===== src/rtl/onewire_pkg.sv =====
// Shared definitions for the 1-wire timing engine: command encodings, FSM
// states and standard-speed slot timing (all durations in microseconds).
package onewire_pkg;

    localparam int US_COUNT_WIDTH = 10;
    typedef logic [US_COUNT_WIDTH-1:0] usCountType;

    // Host command encodings; 5..7 are reserved and complete without bus activity.
    typedef enum logic [2:0] {
        CMD_RESET      = 3'd0,
        CMD_WRITE_BIT  = 3'd1,
        CMD_READ_BIT   = 3'd2,
        CMD_WRITE_BYTE = 3'd3,
        CMD_READ_BYTE  = 3'd4
    } cmdType;

    typedef enum logic [1:0] {IDLE, LOW, RELEASE, DONE} stateType;

    localparam int RESET_LOW_US       = 480;
    localparam int RESET_RELEASE_US   = 480;
    localparam int RESET_SAMPLE_US    = 70;
    localparam int WRITE1_LOW_US      = 6;
    localparam int WRITE1_RELEASE_US  = 64;
    localparam int WRITE0_LOW_US      = 60;
    localparam int WRITE0_RELEASE_US  = 10;
    localparam int READ_LOW_US        = 6;
    localparam int READ_RELEASE_US    = 64;
    localparam int READ_SAMPLE_US     = 9;

    // Durations are stored as the index of their last microsecond so the
    // FSM compares directly against the timer's zero-based count.
    typedef struct packed {
        usCountType lowLast;
        usCountType releaseLast;
        usCountType sampleLast;
        logic       sampleEnable;
    } slotType;

    function automatic usCountType lastUs(input int us);
        return usCountType'(us - 1);
    endfunction

    function automatic logic isReadCmd(input logic [2:0] c);
        return (c == CMD_READ_BIT) || (c == CMD_READ_BYTE);
    endfunction

    function automatic logic isByteCmd(input logic [2:0] c);
        return (c == CMD_WRITE_BYTE) || (c == CMD_READ_BYTE);
    endfunction

    function automatic logic isReservedCmd(input logic [2:0] c);
        return c > CMD_READ_BYTE;
    endfunction

    function automatic slotType slotFor(input logic [2:0] c, input logic bitValue);
        slotType slot;
        slot.sampleEnable = 1'b0;
        slot.sampleLast   = '0;
        case (c)
            CMD_RESET: begin
                slot.lowLast      = lastUs(RESET_LOW_US);
                slot.releaseLast  = lastUs(RESET_RELEASE_US);
                slot.sampleLast   = lastUs(RESET_SAMPLE_US);
                slot.sampleEnable = 1'b1;
            end
            CMD_READ_BIT, CMD_READ_BYTE: begin
                slot.lowLast      = lastUs(READ_LOW_US);
                slot.releaseLast  = lastUs(READ_RELEASE_US);
                slot.sampleLast   = lastUs(READ_SAMPLE_US);
                slot.sampleEnable = 1'b1;
            end
            default: begin
                slot.lowLast     = bitValue ? lastUs(WRITE1_LOW_US)     : lastUs(WRITE0_LOW_US);
                slot.releaseLast = bitValue ? lastUs(WRITE1_RELEASE_US) : lastUs(WRITE0_RELEASE_US);
            end
        endcase
        return slot;
    endfunction

endpackage


===== src/rtl/onewire_us_timer.sv =====
// Microsecond time base: a prescaler dividing clock29M by TICKS_PER_US and a
// microsecond counter, both synchronously cleared.
//   clock29M, reset : clock and synchronous active-high reset
//   clear           : zero prescaler and counter on the next edge
//   usTick          : high on the last clock cycle of each microsecond
//   usCount         : whole microseconds elapsed since the last clear
module onewire_us_timer
    import onewire_pkg::*;
#(
    parameter int TICKS_PER_US = 29
) (
    input  logic       clock29M,
    input  logic       reset,
    input  logic       clear,
    output logic       usTick,
    output usCountType usCount
);

    localparam int PRESCALE_WIDTH = (TICKS_PER_US > 1) ? $clog2(TICKS_PER_US) : 1;
    localparam logic [PRESCALE_WIDTH-1:0] PRESCALE_LAST = PRESCALE_WIDTH'(TICKS_PER_US - 1);

    logic [PRESCALE_WIDTH-1:0] prescale;

    assign usTick = (prescale == PRESCALE_LAST);

    // NOTE: sequential state uses non-blocking assignments so every flop
    // samples pre-edge values regardless of statement order.
    always_ff @(posedge clock29M) begin
        if (reset || clear) begin
            prescale <= '0;
            usCount  <= '0;
        end else if (usTick) begin
            prescale <= '0;
            usCount  <= usCount + 1'b1;
        end else begin
            prescale <= prescale + 1'b1;
        end
    end

endmodule


===== src/rtl/onewire_master.sv =====
// 1-wire standard-speed timing engine between the host register logic and
// the open-drain DS2401/DS2433 pad buffers.
//   cmdValid/cmdReady/cmd/cmdData/busSelect : host command handshake
//   done      : one-cycle completion pulse
//   presence  : device answered the last RESET
//   readData  : last read result (READ_BIT in bit 7, READ_BYTE LSB-first)
//   ds2401Sense/ds2433Sense : registered bus levels from the IOBs
//   ds2401Drive/ds2433Drive : 1 pulls the corresponding bus low
module onewire_master
    import onewire_pkg::*;
#(
    parameter int TICKS_PER_US = 29
) (
    input  logic       clock29M,
    input  logic       reset,
    input  logic       cmdValid,
    output logic       cmdReady,
    input  logic [2:0] cmd,
    input  logic [7:0] cmdData,
    input  logic       busSelect,
    output logic       done,
    output logic       presence,
    output logic [7:0] readData,
    input  logic       ds2401Sense,
    input  logic       ds2433Sense,
    output logic       ds2401Drive,
    output logic       ds2433Drive
);

    stateType   state, stateNext;
    logic [2:0] cmdReg;
    logic       busSel;
    logic [2:0] bitCnt;
    logic [7:0] shiftReg;
    logic       presSample;
    logic       usTick;
    usCountType usCount;
    slotType    slot;

    logic accept, timerClear, sense, lowEnd, releaseEnd, sampleNow, busNext;

    assign cmdReady   = (state == IDLE);
    assign done       = (state == DONE);
    assign accept     = cmdValid && cmdReady;
    assign sense      = busSel ? ds2433Sense : ds2401Sense;
    assign slot       = slotFor(cmdReg, shiftReg[0]);
    assign lowEnd     = usTick && (usCount == slot.lowLast);
    assign releaseEnd = usTick && (usCount == slot.releaseLast);
    assign sampleNow  = (state == RELEASE) && slot.sampleEnable && usTick &&
                        (usCount == slot.sampleLast);
    assign busNext    = accept ? busSelect : busSel;
    // Every state entry (including RELEASE -> LOW between byte slots)
    // restarts the microsecond time base.
    assign timerClear = (stateNext != state);

    onewire_us_timer #(.TICKS_PER_US(TICKS_PER_US)) usTimer (
        .clock29M (clock29M),
        .reset    (reset),
        .clear    (timerClear),
        .usTick   (usTick),
        .usCount  (usCount)
    );

    // NOTE: defaulting stateNext first keeps this block free of latches.
    always_comb begin
        stateNext = state;
        case (state)
            IDLE:    if (accept) stateNext = isReservedCmd(cmd) ? DONE : LOW;
            LOW:     if (lowEnd) stateNext = RELEASE;
            RELEASE: if (releaseEnd) stateNext = (bitCnt == 3'd0) ? DONE : LOW;
            DONE:    stateNext = IDLE;
            default: stateNext = IDLE;
        endcase
    end

    always_ff @(posedge clock29M) begin
        if (reset) begin
            state       <= IDLE;
            cmdReg      <= '0;
            busSel      <= 1'b0;
            bitCnt      <= '0;
            shiftReg    <= '0;
            presSample  <= 1'b0;
            presence    <= 1'b0;
            readData    <= '0;
            ds2401Drive <= 1'b0;
            ds2433Drive <= 1'b0;
        end else begin
            state <= stateNext;
            // Drives are registered from the next state so the pads see a
            // clean flop output aligned with the LOW state.
            ds2401Drive <= (stateNext == LOW) && !busNext;
            ds2433Drive <= (stateNext == LOW) && busNext;

            if (accept) begin
                cmdReg     <= cmd;
                busSel     <= busSelect;
                bitCnt     <= isByteCmd(cmd) ? 3'd7 : 3'd0;
                // Reads start from zero so READ_BIT leaves only bit 7 set.
                shiftReg   <= isReadCmd(cmd) ? 8'h00 : cmdData;
                presSample <= 1'b0;
            end

            if (sampleNow) begin
                if (cmdReg == CMD_RESET) presSample <= ~sense;
                else                     shiftReg   <= {sense, shiftReg[7:1]};
            end

            if ((state == RELEASE) && releaseEnd) begin
                if (!isReadCmd(cmdReg)) shiftReg <= shiftReg >> 1;
                if (bitCnt != 3'd0)     bitCnt   <= bitCnt - 3'd1;
            end

            if (state == DONE) begin
                if (cmdReg == CMD_RESET) presence <= presSample;
                if (isReadCmd(cmdReg))   readData <= shiftReg;
            end
        end
    end

endmodule


===== config.mk =====
export PLATFORM = asap7
export DESIGN_NAME = onewire_master
export DESIGN_NICKNAME = d
export VERILOG_FILES = /design/src/rtl/onewire_pkg.sv /design/src/rtl/onewire_us_timer.sv /design/src/rtl/onewire_master.sv
export SDC_FILE = /design/constraint.sdc
export NUM_CORES = 1
export LEC_CHECK = 0
export BUFFER_PORTS_ARGS = -buffer_cell BUFx2_ASAP7_75t_R
export CORE_AREA = 1 1 11 9.2
export CORNER = BC
export DETAILED_ROUTE_END_ITERATION = 16
export DIE_AREA = 0 0 12 10.2
export PLACE_DENSITY_LB_ADDON = 0.15
export SKIP_CTS_REPAIR_TIMING = 1
export SLEW_MARGIN = 10
export SYNTH_ARGS = -nofsm -noshare
export SYNTH_HDL_FRONTEND = slang
export SYNTH_SLANG_ARGS = --single-unit

===== constraint.sdc =====
# times in ps, capacitances in fF
create_clock -name clock29M -period 660 [get_ports clock29M]
set_input_delay 99 -clock clock29M [delete_from_list [all_inputs] [get_ports clock29M]]
set_output_delay 99 -clock clock29M [all_outputs]
set_load 3 [all_outputs]

**Yosys cells after proc, flatten, opt, wreduce, memory -nomap -nowiden**

Index checks and enable logic that the tools add are counted.

- Add/sub/neg operators: 3
- Magnitude comparators: 1
- Eq/ne operators: 14
- Mux-type cells: 25
- Bitwise logic cells: 1
- Reductions and logical operators: 22

Operator list:

| cell | count |
|---|---|
| 8-bit 2-to-1 mux | 6 |
| 19-bit one-hot mux with 2 select lines | 1 |
| 10-bit equality test | 3 |
| 8-bit one-hot mux with 2 select lines | 1 |
| 3-bit 2-to-1 mux | 4 |
| 6-bit 2-to-1 mux | 2 |
| 10-bit by 1-bit adder with 10-bit output, second input constant | 1 |
| 2-bit 2-to-1 mux | 5 |
| 3-bit by 2-bit equality test with 1-bit output, second input constant | 3 |
| 1-bit logical AND | 9 |
| 2-bit one-hot mux with 4 select lines | 1 |
| 3-bit equality test, second input constant | 2 |
| 3-bit zero test | 2 |
| 5-bit by 1-bit adder with 5-bit output, second input constant | 1 |
| 5-bit equality test, second input constant | 1 |
| 1-bit 2-to-1 mux | 5 |
| 2-bit by 1-bit equality test with 1-bit output, second input constant | 2 |
| 2-bit equality test, second input constant | 2 |
| 1-bit logical OR | 4 |
| 2-bit AND reduction | 2 |
| 2-bit OR reduction | 2 |
| 3-bit > comparator, second input constant | 1 |
| 3-bit nonzero test | 1 |
| 3-bit by 1-bit subtractor with 3-bit output, second input constant | 1 |
| 4 further kinds | 4 |

- Register bits after elaboration: 44
- Input port bits: 17
- Output and inout bits: 13

**Depth between registers and ports, before layout**

Gate-level depths: netlist (run 1).

- Depth in word-level cells: 10
- Depth in mapped cells: 9

**By module**

A second synthesis (run 1) with hierarchy kept.

- Cells, all modules: 308
- Area total of the unflattened synthesis: 38.127 um^2

By module, submodules not included:

| module | instances | cells an instance | area each (um^2) | sequential area each (um^2) |
|---|---|---|---|---|
| onewire_master | 1 | 224 | 27.338 | 8.456 |
| onewire_us_timer | 1 | 84 | 10.789 | 4.374 |

**Worst setup path before layout (run 1)**

No wires, ideal clock.

- Path kind: input port to flip-flop
- Start: input port cmdValid
- End: register shiftReg[5]
- Arrival: 223.4 ps
- Data required time: 646.0 ps
- Path slack: 422.6 ps
- Cell stages on the path: 7
- Buffers on the path: 2
- Cells stage by stage: AND3x1 -> BUFx2 -> OA21x2 -> BUFx2 -> AOI22x1 -> OR4x1 -> OAI21x1

- Cells in the longest elaborated chain, start to end: 6

RTL lines:

| what | RTL line | source |
|---|---|---|
| start: declaration | onewire_master.sv:16 | `input logic cmdValid,` |
| 1-bit logical AND (*) | onewire_master.sv:44 | `assign accept = cmdValid && cmdReady;` |
| 8-bit 2-to-1 mux (*) | onewire_master.sv:95 | `if (accept) begin` |
| 8-bit 2-to-1 mux | onewire_master.sv:105 | `if (cmdReg == CMD_RESET) presSample <= ~sense;` |
| 8-bit 2-to-1 mux (*) | onewire_master.sv:104 | `if (sampleNow) begin` |
| 8-bit 2-to-1 mux | onewire_master.sv:110 | `if (!isReadCmd(cmdReg)) shiftReg <= shiftReg >> 1;` |
| 8-bit 2-to-1 mux (*) | onewire_master.sv:109 | `if ((state == RELEASE) && releaseEnd) begin` |
| end signal: assignment | onewire_master.sv:100 | `shiftReg <= isReadCmd(cmd) ? 8'h00 : cmdData;` |
| end signal: assignment | onewire_master.sv:106 | `else shiftReg <= {sense, shiftReg[7:1]};` |
| end signal: assignment | onewire_master.sv:110 |  |
| end: declaration | onewire_master.sv:34 | `logic [7:0] shiftReg;` |

Mark *: on every way between the ends. The rest lies on a longest branch, timed or not.
A chain may end at the register's enable or synchronous reset.

**Final worst setup path (run 1)**

- Start: register cmdReg[2]
- End: register usTimer.usCount[8]

- Cells in the longest elaborated chain, start to end: 9
- Elaborated cells on any way between the ends: 14
- Classes of those cells: eq/ne (5); mux (4); reduce/logical (5)

RTL lines:

| what | RTL line | source |
|---|---|---|
| start: declaration | onewire_master.sv:31 | `logic [2:0] cmdReg;` |
| start signal: assignment | onewire_master.sv:96 | `cmdReg <= cmd;` |
| 3-bit by 2-bit equality test with 1-bit output or 3-bit equality test (tied branches) | onewire_pkg.sv:59 | `case (c)` |
| 2-bit OR reduction | onewire_pkg.sv:59 |  |
| 19-bit one-hot mux with 2 select lines (*) | onewire_pkg.sv:59 |  |
| 10-bit equality test, on equally long branches | onewire_master.sv:48, onewire_master.sv:47 |  |
| 1-bit logical AND, on equally long branches | onewire_master.sv:48, onewire_master.sv:47 |  |
| 2-bit 2-to-1 mux, on equally long branches | onewire_master.sv:70, onewire_master.sv:69 |  |
| 2-bit one-hot mux with 4 select lines (*) | onewire_master.sv:67 | `case (state)` |
| 2-bit != test (*) | onewire_master.sv:54 | `assign timerClear = (stateNext != state);` |
| 1-bit logical OR (*) | onewire_us_timer.sv:29 | `if (reset \|\| clear) begin` |
| end signal: assignment | onewire_us_timer.sv:34 | `usCount <= usCount + 1'b1;` |
| end: declaration | onewire_us_timer.sv:16 | `output usCountType usCount` |

Marks and branches as above.

==> impl_metrics.py, run 1 <==
metrics = {
    "run_status": {
        "run_status": "finished clean",
    },
    "yosys": {
        "netlist_top_cells_area": "DFFHQNx1_ASAP7_75t_R (33%), NAND2x1_ASAP7_75t_R (7.5%), OA211x2_ASAP7_75t_R (5.7%), INVx1_ASAP7_75t_R (3.7%), OAI21x1_ASAP7_75t_R (3.6%)",
        "post_synthesis_sequential_area_ratio": 0.332,
        "post_synthesis_async_set_or_reset_flop_share": 0,
        "synth_most_common_cell": "DFFHQNx1_ASAP7_75t_R",
        "synth_cell_types": 41,
        "combinational_family_with_the_most_area_after_synthesis": "simple AND/OR/NAND/NOR gates",
        "synth_simple_gate_area_frac": 0.330,
        "ys_seq_elements": 44,
        "syn_area_per_cell_um2": 0.128,
        "synth_xor_area_frac": 0.0249,
        "synthAdderAreaFrac": 0,
        "synthTopCellsByCount": "DFFHQNx1_ASAP7_75t_R (44), INVx1_ASAP7_75t_R (33), NAND2x1_ASAP7_75t_R (33)",
        "synth_cells": 303,
        "mappedNetlistArea_um2": 38.7,
        "synth-compound-area-share": 0.229,
        "synth_area_leader_cell": "DFFHQNx1_ASAP7_75t_R",
        "yosysWarningCount": 1,
        "postSynthNetCount": 320,
        "synth.top_cell.area_share": 0.332,
        "ys.flop_type": "DFFHQNx1_ASAP7_75t_R",
    },
    "job": {
        "cap_viol_max_count": 0,
    },
    "power_and_ir_drop": {
        "irDropWorstVdd_uv": 1730,
        "power-per-cell-area_nw_per_um2": 5780,
        "static-leakage-power_nw": 26.2,
        "post-layout-total-power_uw": 241,
    },
    "final_layout": {
        "num_antenna_cells": 0,
        "nNetsFinal": 336,
        "drive_above_1_share": 0.334,
        "post_layout_nonfiller_instances": 380,
        "syn_to_final_growth_pct": 7.96,
    },
    "cts": {
        "cts_made_buffers": 5,
        "clock_tree.buffer_depth": 2,
        "worstSkewPairLatency_ps": 42,
        "tritoncts": "built",
        "cts_root_buf": "BUFx2_ASAP7_75t_R",
        "cts-htree-levels": 2,
        "clkSinkCount": 44,
        "cts.clk_slew.worst_paths_ps": 32,
    },
    "floorplan": {
        "fp.dieArea_um2": 122,
        "placementRows": 30,
        "core_region_area_um2": 80.5,
        "die_w_um": 12,
        "initial_utilization": 0.480,
        "die_height_um": 10.2,
        "io-pin-count": 30,
    },
    "drt": {
        "totalWireLength_um": 722,
        "iter_0_drt_violations": 134,
        "wl_per_cell_um": 1.90,
        "routed-via-count": 2748,
        "drcViolationCount": 0,
        "m3RoutedLength_um": 302,
        "drt_pre_antenna_iters": 3,
        "routed_via_density": 7.23,
        "m2_length_um": 334,
        "drt.antenna.violating_nets": 0,
        "m4WireLength_um": 57,
    },
    "sta": {
        "setup_repair_after_global_routing_missed_its_margin": "no",
        "finalWorstSetupSlack_ps": 361,
        "period_utilization": 0.453,
        "max-slew-margin-rel": 0.593,
        "timing.final.crit_period_ps": 299,
        "timing.fmax_mhz": 3350,
        "finClkSkew_ps": 4.57,
        "timing_hold_violations_final": 0,
        "tns_ps": 0,
        "max_slew.worst_pin.slew_ps": 130,
        "slew_violations": 0,
        "setup_viol": 0,
    },
    "global_routing": {
        "grt_usage": 0.0744,
        "grt_max_degree": 22,
        "via_count_of_the_first_global_routing_pass": 2419,
        "globalRoute.totalOverflow": 0,
        "grt_first_pass_wirelength_um": 1160,
    },
    "place": {
        "place_congestion": 0.540,
        "detailedPlace.worstSlack_ps": 360,
        "place.detailed.instances": 372,
        "placement.io_buffers": 29,
        "dp_hpwl_um": 531,
    },
    "worst_setup_path": {
        "cp_max_fo": 15,
        "worst-endpoint-arrival_ps": 339,
        "ff2ff_setup_slack_ps": 361,
        "critical_path_class": "reg2reg",
        "setup.worst_path.start_class": "flip-flop",
        "worst-endpoint-required_ps": 700,
        "critPathCaptureType": "flip-flop",
    },
    "worst_hold_path": {
        "class_of_the_tightest_hold_or_removal_check": "reg2reg",
    },
}
[critical path, stage by stage, from the launching register on]
cell	delay, ps
DFFHQNx1_ASAP7_75t_R	65
NAND3x2_ASAP7_75t_R	38
NAND2x1_ASAP7_75t_R	14
AOI211x1_ASAP7_75t_R	30
AO31x2_ASAP7_75t_R	24
AOI211x1_ASAP7_75t_R	61
OA211x2_ASAP7_75t_R	60
[report_power, final]
group	leakage (nW)	internal [mW]	switching [mW]
combinational	18.2	0.0244	0.0300
clock	0.805	0.0360	0.0347
sequential	7.21	0.108	0.00791
total	26.2	0.169	0.0726
[cell usage in the layout (no fill, tap or decap), drive strengths merged]
cell,instances
NOR3,1
AO221,1
AND4,13
DFFHQN,44
OAI21,12
AND3,22
AOI22,7
INV,34
OA211,19
XOR2,5
AND5,4
OA21,7
AOI221,1
XNOR2,1
NOR2,6
AOI211,5
AO31,2
AND2,7
NAND2,33
OR4,11
OR3,11
AOI21,5
AO21,11
OR5,3
BUF,37
AO32,1
OR2,13
NAND3,3
OA22,1
[worst paths after layout]
kind	from	end	depth (start not counted)
hold reg to reg	presence$_SDFFE_PP0P_	presence$_SDFFE_PP0P_	2
setup reg to reg	cmdReg[2]$_SDFFE_PP0P_	usTimer.usCount[8]$_SDFFE_PP0P_	6
setup / recovery	cmdReg[2]$_SDFFE_PP0P_	usTimer.usCount[8]$_SDFFE_PP0P_	6
hold / removal	presence$_SDFFE_PP0P_	presence$_SDFFE_PP0P_	2
[through the flow]
stage / utilization / cell area (um2) / hold WS (ps)
4_1_cts: 0.519 / 41.7 / 47.9
2_1_floorplan: - / 38.7 / 44.2
5_1_grt: 0.519 / 41.7 / 49.6
3_5_place_dp: 0.506 / 40.8 / 46.4
6_report: 0.519 / 41.7 / 47.5
3_3_place_gp: 0.506 / 40.8 / 45.3
[sequential cells by signal (all words and copies together), names as in the netlist]
signal / flops
bitCnt: 3
busSel: 1
cmdReg: 3
ds2401Drive: 1
ds2433Drive: 1
presSample: 1
presence: 1
readData: 8
shiftReg: 8
state: 2
usTimer.prescale: 5
usTimer.usCount: 10
[layout make-up]
class | instances | area (um2)
Inverter | 34 | 1.50
Timing Repair Buffer | 29 | 2.11
Multi-Input combinational cell | 205 | 22.6
Clock buffer | 8 | 0.991
Tap cell | 60 | 1.75
Sequential cell | 44 | 12.8
Fill cell | 435 | 38.7
[cells by family (layout without fill, tap and decap cells)]
logic type,after synthesis,after routing
AOI/OAI and AO/OA,72,72
DFF,44,44
buffers and inverters,54,71
xor gates and xnor gates,6,6
and+or+nand+nor,127,127
[per-layer routing]
layer  GRT usage  vias up  part of all wire
M1             -     1103                 -
M2         0.193     1484              0.46
M5        0.0288        0             0.037
M3         0.124      135              0.42
M6             0        0                 0
M7             0        -                 0
M4        0.0201       26             0.079
Power figures use the tool's default switching activity.
==> run 2: changes to the inputs <==
==> constraint.sdc (replaced) <==
# times in ps, capacitances in fF
create_clock -name clock29M -period 280 [get_ports clock29M]
set_input_delay 42 -clock clock29M [delete_from_list [all_inputs] [get_ports clock29M]]
set_output_delay 42 -clock clock29M [all_outputs]
set_load 3 [all_outputs]
==> run 2 against run 1 <==
  * Setup slack lost 330 ps
  * Clock power is 77% higher
  * Clock skew decreased by 0.81 ps
  * Largest power group unchanged
==> impl_metrics.py, run 2 (synthesized netlist as in run 1, its figures left out) <==
metrics = {
    "sta": {
        "setup_repair_after_global_routing_missed_its_margin": "no",
        "slew_violations": 0,
        "timing.fmax_mhz": 4080,
        "final.hold.worst_slack_ps": 21.9,
        "tns_ps": 0,
        "max-slew-margin-rel": 0.680,
        "finalWorstSetupSlack_ps": 35.2,
        "timing_hold_violations_final": 0,
        "period_utilization": 0.874,
        "finClkSkew_ps": 3.77,
        "setup_viol": 0,
        "max_slew.worst_pin.slew_ps": 102,
        "timing.final.crit_period_ps": 245,
    },
    "power_and_ir_drop": {
        "power-per-cell-area_nw_per_um2": 12600,
        "power_switching_share": 0.323,
        "comb_power_share": 0.257,
        "cell_internal_pwr_uw": 359,
        "clock_power_share": 0.235,
        "irDropWorstVdd_uv": 3660,
        "seqPwrFrac": 0.508,
        "static-leakage-power_nw": 27.1,
        "post-layout-total-power_uw": 531,
        "power_switching_uw": 171,
    },
    "worst_setup_path": {
        "worst-endpoint-arrival_ps": 285,
        "setup.worst_path.start_class": "flip-flop",
        "critPathCaptureType": "flip-flop",
        "reg2reg_depth": 7,
        "cp_max_fo": 15,
        "critical_path_class": "reg2reg",
        "reg2reg_from": "usTimer.prescale[0]$_SDFF_PP0_",
        "worst_setup_path_startpoint": "usTimer.prescale[0]$_SDFF_PP0_",
        "rr_endpoint": "usTimer.usCount[8]$_SDFFE_PP0P_",
        "worst_setup_ep": "usTimer.usCount[8]$_SDFFE_PP0P_",
        "ff2ff_setup_slack_ps": 35,
        "worst-endpoint-required_ps": 321,
    },
    "drt": {
        "routed-via-count": 2738,
        "drt_pre_antenna_iters": 3,
        "drcViolationCount": 0,
        "wl_per_cell_um": 1.80,
        "m3RoutedLength_um": 309,
        "drt.antenna.violating_nets": 0,
        "m4WireLength_um": 41,
        "iter_0_drt_violations": 67,
        "m2_length_um": 327,
        "top_layer": "M5",
        "routed_via_density": 7.02,
        "totalWireLength_um": 702,
    },
    "run_status": {
        "run_status": "finished clean",
    },
    "floorplan": {
        "die_height_um": 10.2,
        "placementRows": 30,
        "fp.dieArea_um2": 122,
        "io-pin-count": 30,
        "die_w_um": 12,
        "core_region_area_um2": 80.5,
        "initial_utilization": 0.480,
    },
    "job": {
        "cap_viol_max_count": 0,
    },
    "global_routing": {
        "globalRoute.totalOverflow": 0,
        "grt_max_degree": 22,
        "via_count_of_the_first_global_routing_pass": 2492,
        "grt_usage": 0.0726,
        "grt_first_pass_wirelength_um": 1150,
    },
    "final_layout": {
        "max_ffs_per_register": 10,
        "layout_common_cells": "DFFHQNx1_ASAP7_75t_R (44), BUFx2_ASAP7_75t_R (34), INVx1_ASAP7_75t_R (33), NAND2x1_ASAP7_75t_R (33), OA211x2_ASAP7_75t_R (19)",
        "layout.cells.most_common": "DFFHQNx1_ASAP7_75t_R",
        "fillers": 439,
        "top_registers": "usTimer.usCount x10, readData x8, shiftReg x8",
        "syn_to_final_growth_pct": 9.39,
        "nNetsFinal": 346,
        "num_antenna_cells": 0,
        "top_register": "usTimer.usCount",
        "drive_above_1_share": 0.355,
        "post-route-util": 0.526,
    },
    "cts": {
        "cts.clk_slew.worst_paths_ps": 31,
        "cts_root_buf": "BUFx2_ASAP7_75t_R",
        "worstSkewPairLatency_ps": 41,
        "clkSinkCount": 44,
        "cts-htree-levels": 2,
        "cts_made_buffers": 5,
        "tritoncts": "built",
        "clock_tree.buffer_depth": 2,
    },
    "place": {
        "detailedPlace.worstSlack_ps": 32.7,
        "place_congestion": 0.541,
        "dp_hpwl_um": 528,
        "placement.io_buffers": 29,
    },
    "worst_hold_path": {
        "class_of_the_tightest_hold_or_removal_check": "in2reg",
    },
}
## run 2: final cells by class
type,instances,area (um2),area share
multi-input cells,205,22.6,0.533
flip-flops and latches,44,12.8,0.303
repair buffers,39,2.99,0.0707
well taps,60,1.75,0.0414
inverters,34,1.50,0.0355
clock buffers,7,0.598,0.0141
clock inverters,1,0.0729,0.00172
## run 2: power by group through the flow
stage	clock [mW]	combinational [mW]	sequential [mW]
2_1_floorplan	0	0.125	0.275
3_3_place_gp	0	0.137	0.279
3_5_place_dp	0	0.137	0.279
4_1_cts	0.128	0.137	0.270
5_1_grt	0.134	0.143	0.271
6_report	0.125	0.137	0.270
## run 2: worst min path at each step
stage | from | endpoint | slack (ps) | cells past startpoint
after floorplan | presence$_SDFFE_PP0P_ | presence$_SDFFE_PP0P_ | 44 | 2
after global placement | presence$_SDFFE_PP0P_ | presence$_SDFFE_PP0P_ | 47 | 2
after detailed placement | presSample$_SDFF_PP0_ | presence$_SDFFE_PP0P_ | 47 | 2
after CTS | busSelect | busSel$_SDFF_PP0_ | 20 | 2
after global routing | cmdData[3] | shiftReg[3]$_SDFF_PP0_ | 19 | 4
final | cmdData[3] | shiftReg[3]$_SDFF_PP0_ | 22 | 4
## run 2: critical path, cell delays in order, from the launching register on
cell and delay [ps]:
DFFHQNx1_ASAP7_75t_R 55, NAND2x1_ASAP7_75t_R 17, OR4x2_ASAP7_75t_R 43, AOI211x1_ASAP7_75t_R 32, AO31x2_ASAP7_75t_R 24, AOI211x1_ASAP7_75t_R 13, BUFx3_ASAP7_75t_R 25, OA211x2_ASAP7_75t_R 33
## run 2: stage by stage
stage,instance area (um2),instances
after floorplan,38.7,303
after global placement,41.6,382
after detailed placement,41.6,382
after CTS,42.3,390
after global routing,42.3,390
final,42.3,390
## run 2: metal layers
| layer | global-route usage | up-vias |
|---|---|---|
| M1 | - | 1123 |
| M2 | 0.182 | 1483 |
| M3 | 0.128 | 106 |
| M4 | 0.0201 | 26 |
| M5 | 0.0246 | 0 |
| M6 | 0 | 0 |
| M7 | 0 | - |
==> run 3: changes to the inputs <==
--- a/config.mk
+++ b/config.mk
@@ -6,10 +6,10 @@
 export NUM_CORES = 1
 export LEC_CHECK = 0
 export BUFFER_PORTS_ARGS = -buffer_cell BUFx2_ASAP7_75t_R
-export CORE_AREA = 1 1 11 9.2
+export CORE_AREA = 2.5 2.5 12.5 10.7
 export CORNER = BC
 export DETAILED_ROUTE_END_ITERATION = 16
-export DIE_AREA = 0 0 12 10.2
+export DIE_AREA = 0 0 15 13.2
 export PLACE_DENSITY_LB_ADDON = 0.15
 export SKIP_CTS_REPAIR_TIMING = 1
 export SLEW_MARGIN = 10
==> run 3 against run 2 <==
  * Critical path depth increased by 1
  * Clock power increased by 28%
  * Via count increased by 3.0%
  * Setup slack got worse by 17 ps
  * Sequential power about the same
  * Maximum frequency decreased by 6.5%
  * Flip-flop and latch count unchanged
  * Clock skew increased by 0.55 ps
  * Total power increased by 8.1%
  * Utilization increased by 2.6 points
  * Register-to-register slack got worse by 17 ps
  * Count of clock-buffer cells in the layout unchanged
  * Largest power group unchanged
==> impl_metrics.py, run 3 (synthesized netlist as in run 1, its figures left out) <==
metrics = {
    "drt": {
        "routed_via_density": 7.19,
        "iter_0_drt_violations": 75,
        "drcViolationCount": 0,
        "wl_per_cell_um": 1.92,
        "routed-via-count": 2820,
        "m4WireLength_um": 58,
        "totalWireLength_um": 753,
        "m2_length_um": 323,
        "drt_pre_antenna_iters": 4,
        "drt.antenna.violating_nets": 0,
        "m3RoutedLength_um": 342,
    },
    "final_layout": {
        "drive_above_1_share": 0.362,
        "top_register": "usTimer.usCount",
        "layout.cells.most_common": "DFFHQNx1_ASAP7_75t_R",
        "layout_common_cells": "DFFHQNx1_ASAP7_75t_R (44), BUFx2_ASAP7_75t_R (34), INVx1_ASAP7_75t_R (33), NAND2x1_ASAP7_75t_R (33), OA211x2_ASAP7_75t_R (19)",
        "max_ffs_per_register": 10,
        "syn_to_final_growth_pct": 11.0,
        "fillers": 434,
        "post_layout_nonfiller_instances": 392,
        "num_antenna_cells": 0,
        "top_registers": "usTimer.usCount x10, readData x8, shiftReg x8",
        "post-route-util": 0.552,
        "nNetsFinal": 350,
    },
    "sta": {
        "finClkSkew_ps": 4.31,
        "max-slew-margin-rel": 0.696,
        "timing.fmax_mhz": 3820,
        "period_utilization": 0.935,
        "setup_repair_after_global_routing_missed_its_margin": "no",
        "timing_hold_violations_final": 0,
        "timing.final.crit_period_ps": 262,
        "slew_violations": 0,
        "max_slew.worst_pin.slew_ps": 97.3,
        "setup_viol": 0,
        "tns_ps": 0,
    },
    "power_and_ir_drop": {
        "seqPwrFrac": 0.467,
        "power-per-cell-area_nw_per_um2": 13400,
        "power_switching_uw": 177,
        "static-leakage-power_nw": 27.8,
        "comb_power_share": 0.254,
        "power_switching_share": 0.308,
        "cell_internal_pwr_uw": 397,
        "clock_power_share": 0.279,
        "irDropWorstVdd_uv": 5070,
    },
    "global_routing": {
        "grt_first_pass_wirelength_um": 1240,
        "grt_max_degree": 18,
        "globalRoute.totalOverflow": 0,
        "grt_usage": 0.0465,
        "via_count_of_the_first_global_routing_pass": 2536,
    },
    "worst_setup_path": {
        "critical_path.top_delay_family": "simple AND/OR/NAND/NOR gates",
        "worst-endpoint-required_ps": 309,
        "crit_buf_inv": 2,
        "cpMaxStageDelayCell": "DFFHQNx1_ASAP7_75t_R",
        "worst-endpoint-arrival_ps": 291,
        "critPathCaptureType": "flip-flop",
        "setup.worst_path.start_class": "flip-flop",
        "worst_path_largest_cell_delay_ps": 59,
        "crit_top_cell": "BUFx3_ASAP7_75t_R",
        "critical_path_class": "reg2reg",
        "worstPathCellList": "NAND3x2, BUFx3, OA211x2, AOI211x1, BUFx3, AND5x2, NOR2x2, OAI21x1",
        "cp_max_fo": 8,
    },
    "place": {
        "dp_hpwl_um": 576,
        "place_congestion": 0.529,
        "placement.io_buffers": 29,
        "place.detailed.instances": 384,
    },
    "cts": {
        "clock_tree.buffer_depth": 2,
        "tritoncts": "built",
        "cts-htree-levels": 2,
        "cts.clk_slew.worst_paths_ps": 33,
        "clkSinkCount": 44,
        "cts_made_buffers": 5,
        "worstSkewPairLatency_ps": 42,
        "cts_root_buf": "BUFx2_ASAP7_75t_R",
    },
    "floorplan": {
        "die_w_um": 15,
        "initial_utilization": 0.497,
        "io-pin-count": 30,
        "die_height_um": 13.2,
        "core_region_area_um2": 77.8,
        "placementRows": 29,
        "fp.dieArea_um2": 198,
    },
    "run_status": {
        "run_status": "finished clean",
    },
    "worst_hold_path": {
        "class_of_the_tightest_hold_or_removal_check": "in2reg",
    },
    "job": {
        "cap_viol_max_count": 0,
    },
}
run 3: changes by cell type in the layout (fill, tap and decap cells not counted), sizes merged:
| cell | change |
|---|---|
| BUF | +4 |
run 3: routing by layer:
layer / share of wire / vias up / global-route usage
M1: - / 1131 / -
M2: 0.43 / 1526 / 0.114
M7: 0 / - / 0
M6: 0 / 0 / 0
M5: 0.039 / 0 / 0.0133
M3: 0.45 / 132 / 0.0843
M4: 0.077 / 31 / 0.0140
run 3: worst paths after layout:
path,start,to,slack (ps),cells past startpoint
setup / recovery,cmdReg[0]$_SDFFE_PP0P_,shiftReg[0]$_SDFF_PP0_,18,8
hold / removal,reset,bitCnt[2]$_SDFF_PP0_,8,2
setup reg to reg,cmdReg[0]$_SDFFE_PP0P_,shiftReg[0]$_SDFF_PP0_,18,8
hold reg to reg,presence$_SDFFE_PP0P_,presence$_SDFFE_PP0P_,48,2
run 3: power by group through the flow:
stage                     Clock (mW)  Sequential [mW]  Combinational [mW]
after global routing           0.170            0.269               0.152
after detailed placement           0            0.278               0.145
after global placement             0            0.278               0.145
final                          0.160            0.268               0.146
after floorplan                    0            0.275               0.125
after CTS                      0.162            0.268               0.145
run 3: area by class of cell:
type	count	area, um2	share of cell area
Multi-Input combinational cell	205	22.6	0.526
Sequential cell	44	12.8	0.299
Timing Repair Buffer	43	3.40	0.0792
Tap cell	58	1.69	0.0394
Inverter	34	1.50	0.0350
Clock buffer	7	0.831	0.0194
Clock inverter	1	0.102	0.00238
run 3: worst register-to-register path: stages, from the launching register on:
cell and delay [ps]:
DFFHQNx1_ASAP7_75t_R 59, NAND3x2_ASAP7_75t_R 16, BUFx3_ASAP7_75t_R 22, OA211x2_ASAP7_75t_R 30
AOI211x1_ASAP7_75t_R 17, BUFx3_ASAP7_75t_R 23, AND5x2_ASAP7_75t_R 41, NOR2x2_ASAP7_75t_R 25
OAI21x1_ASAP7_75t_R 18
run 3: per-stage QoR:
stage / total power, mW / worst slack [ps] / instance area [um2] / hold slack (ps)
2_1_floorplan: 0.401 / 45.8 / 38.7 / 44.2
3_3_place_gp: 0.423 / 29.2 / 42.0 / 46.8
3_5_place_dp: 0.423 / 29.2 / 42.0 / 46.6
4_1_cts: 0.576 / 21.3 / 42.9 / 8.50
5_1_grt: 0.591 / 9.88 / 42.9 / 7.29
6_report: 0.574 / 18.2 / 42.9 / 8.10
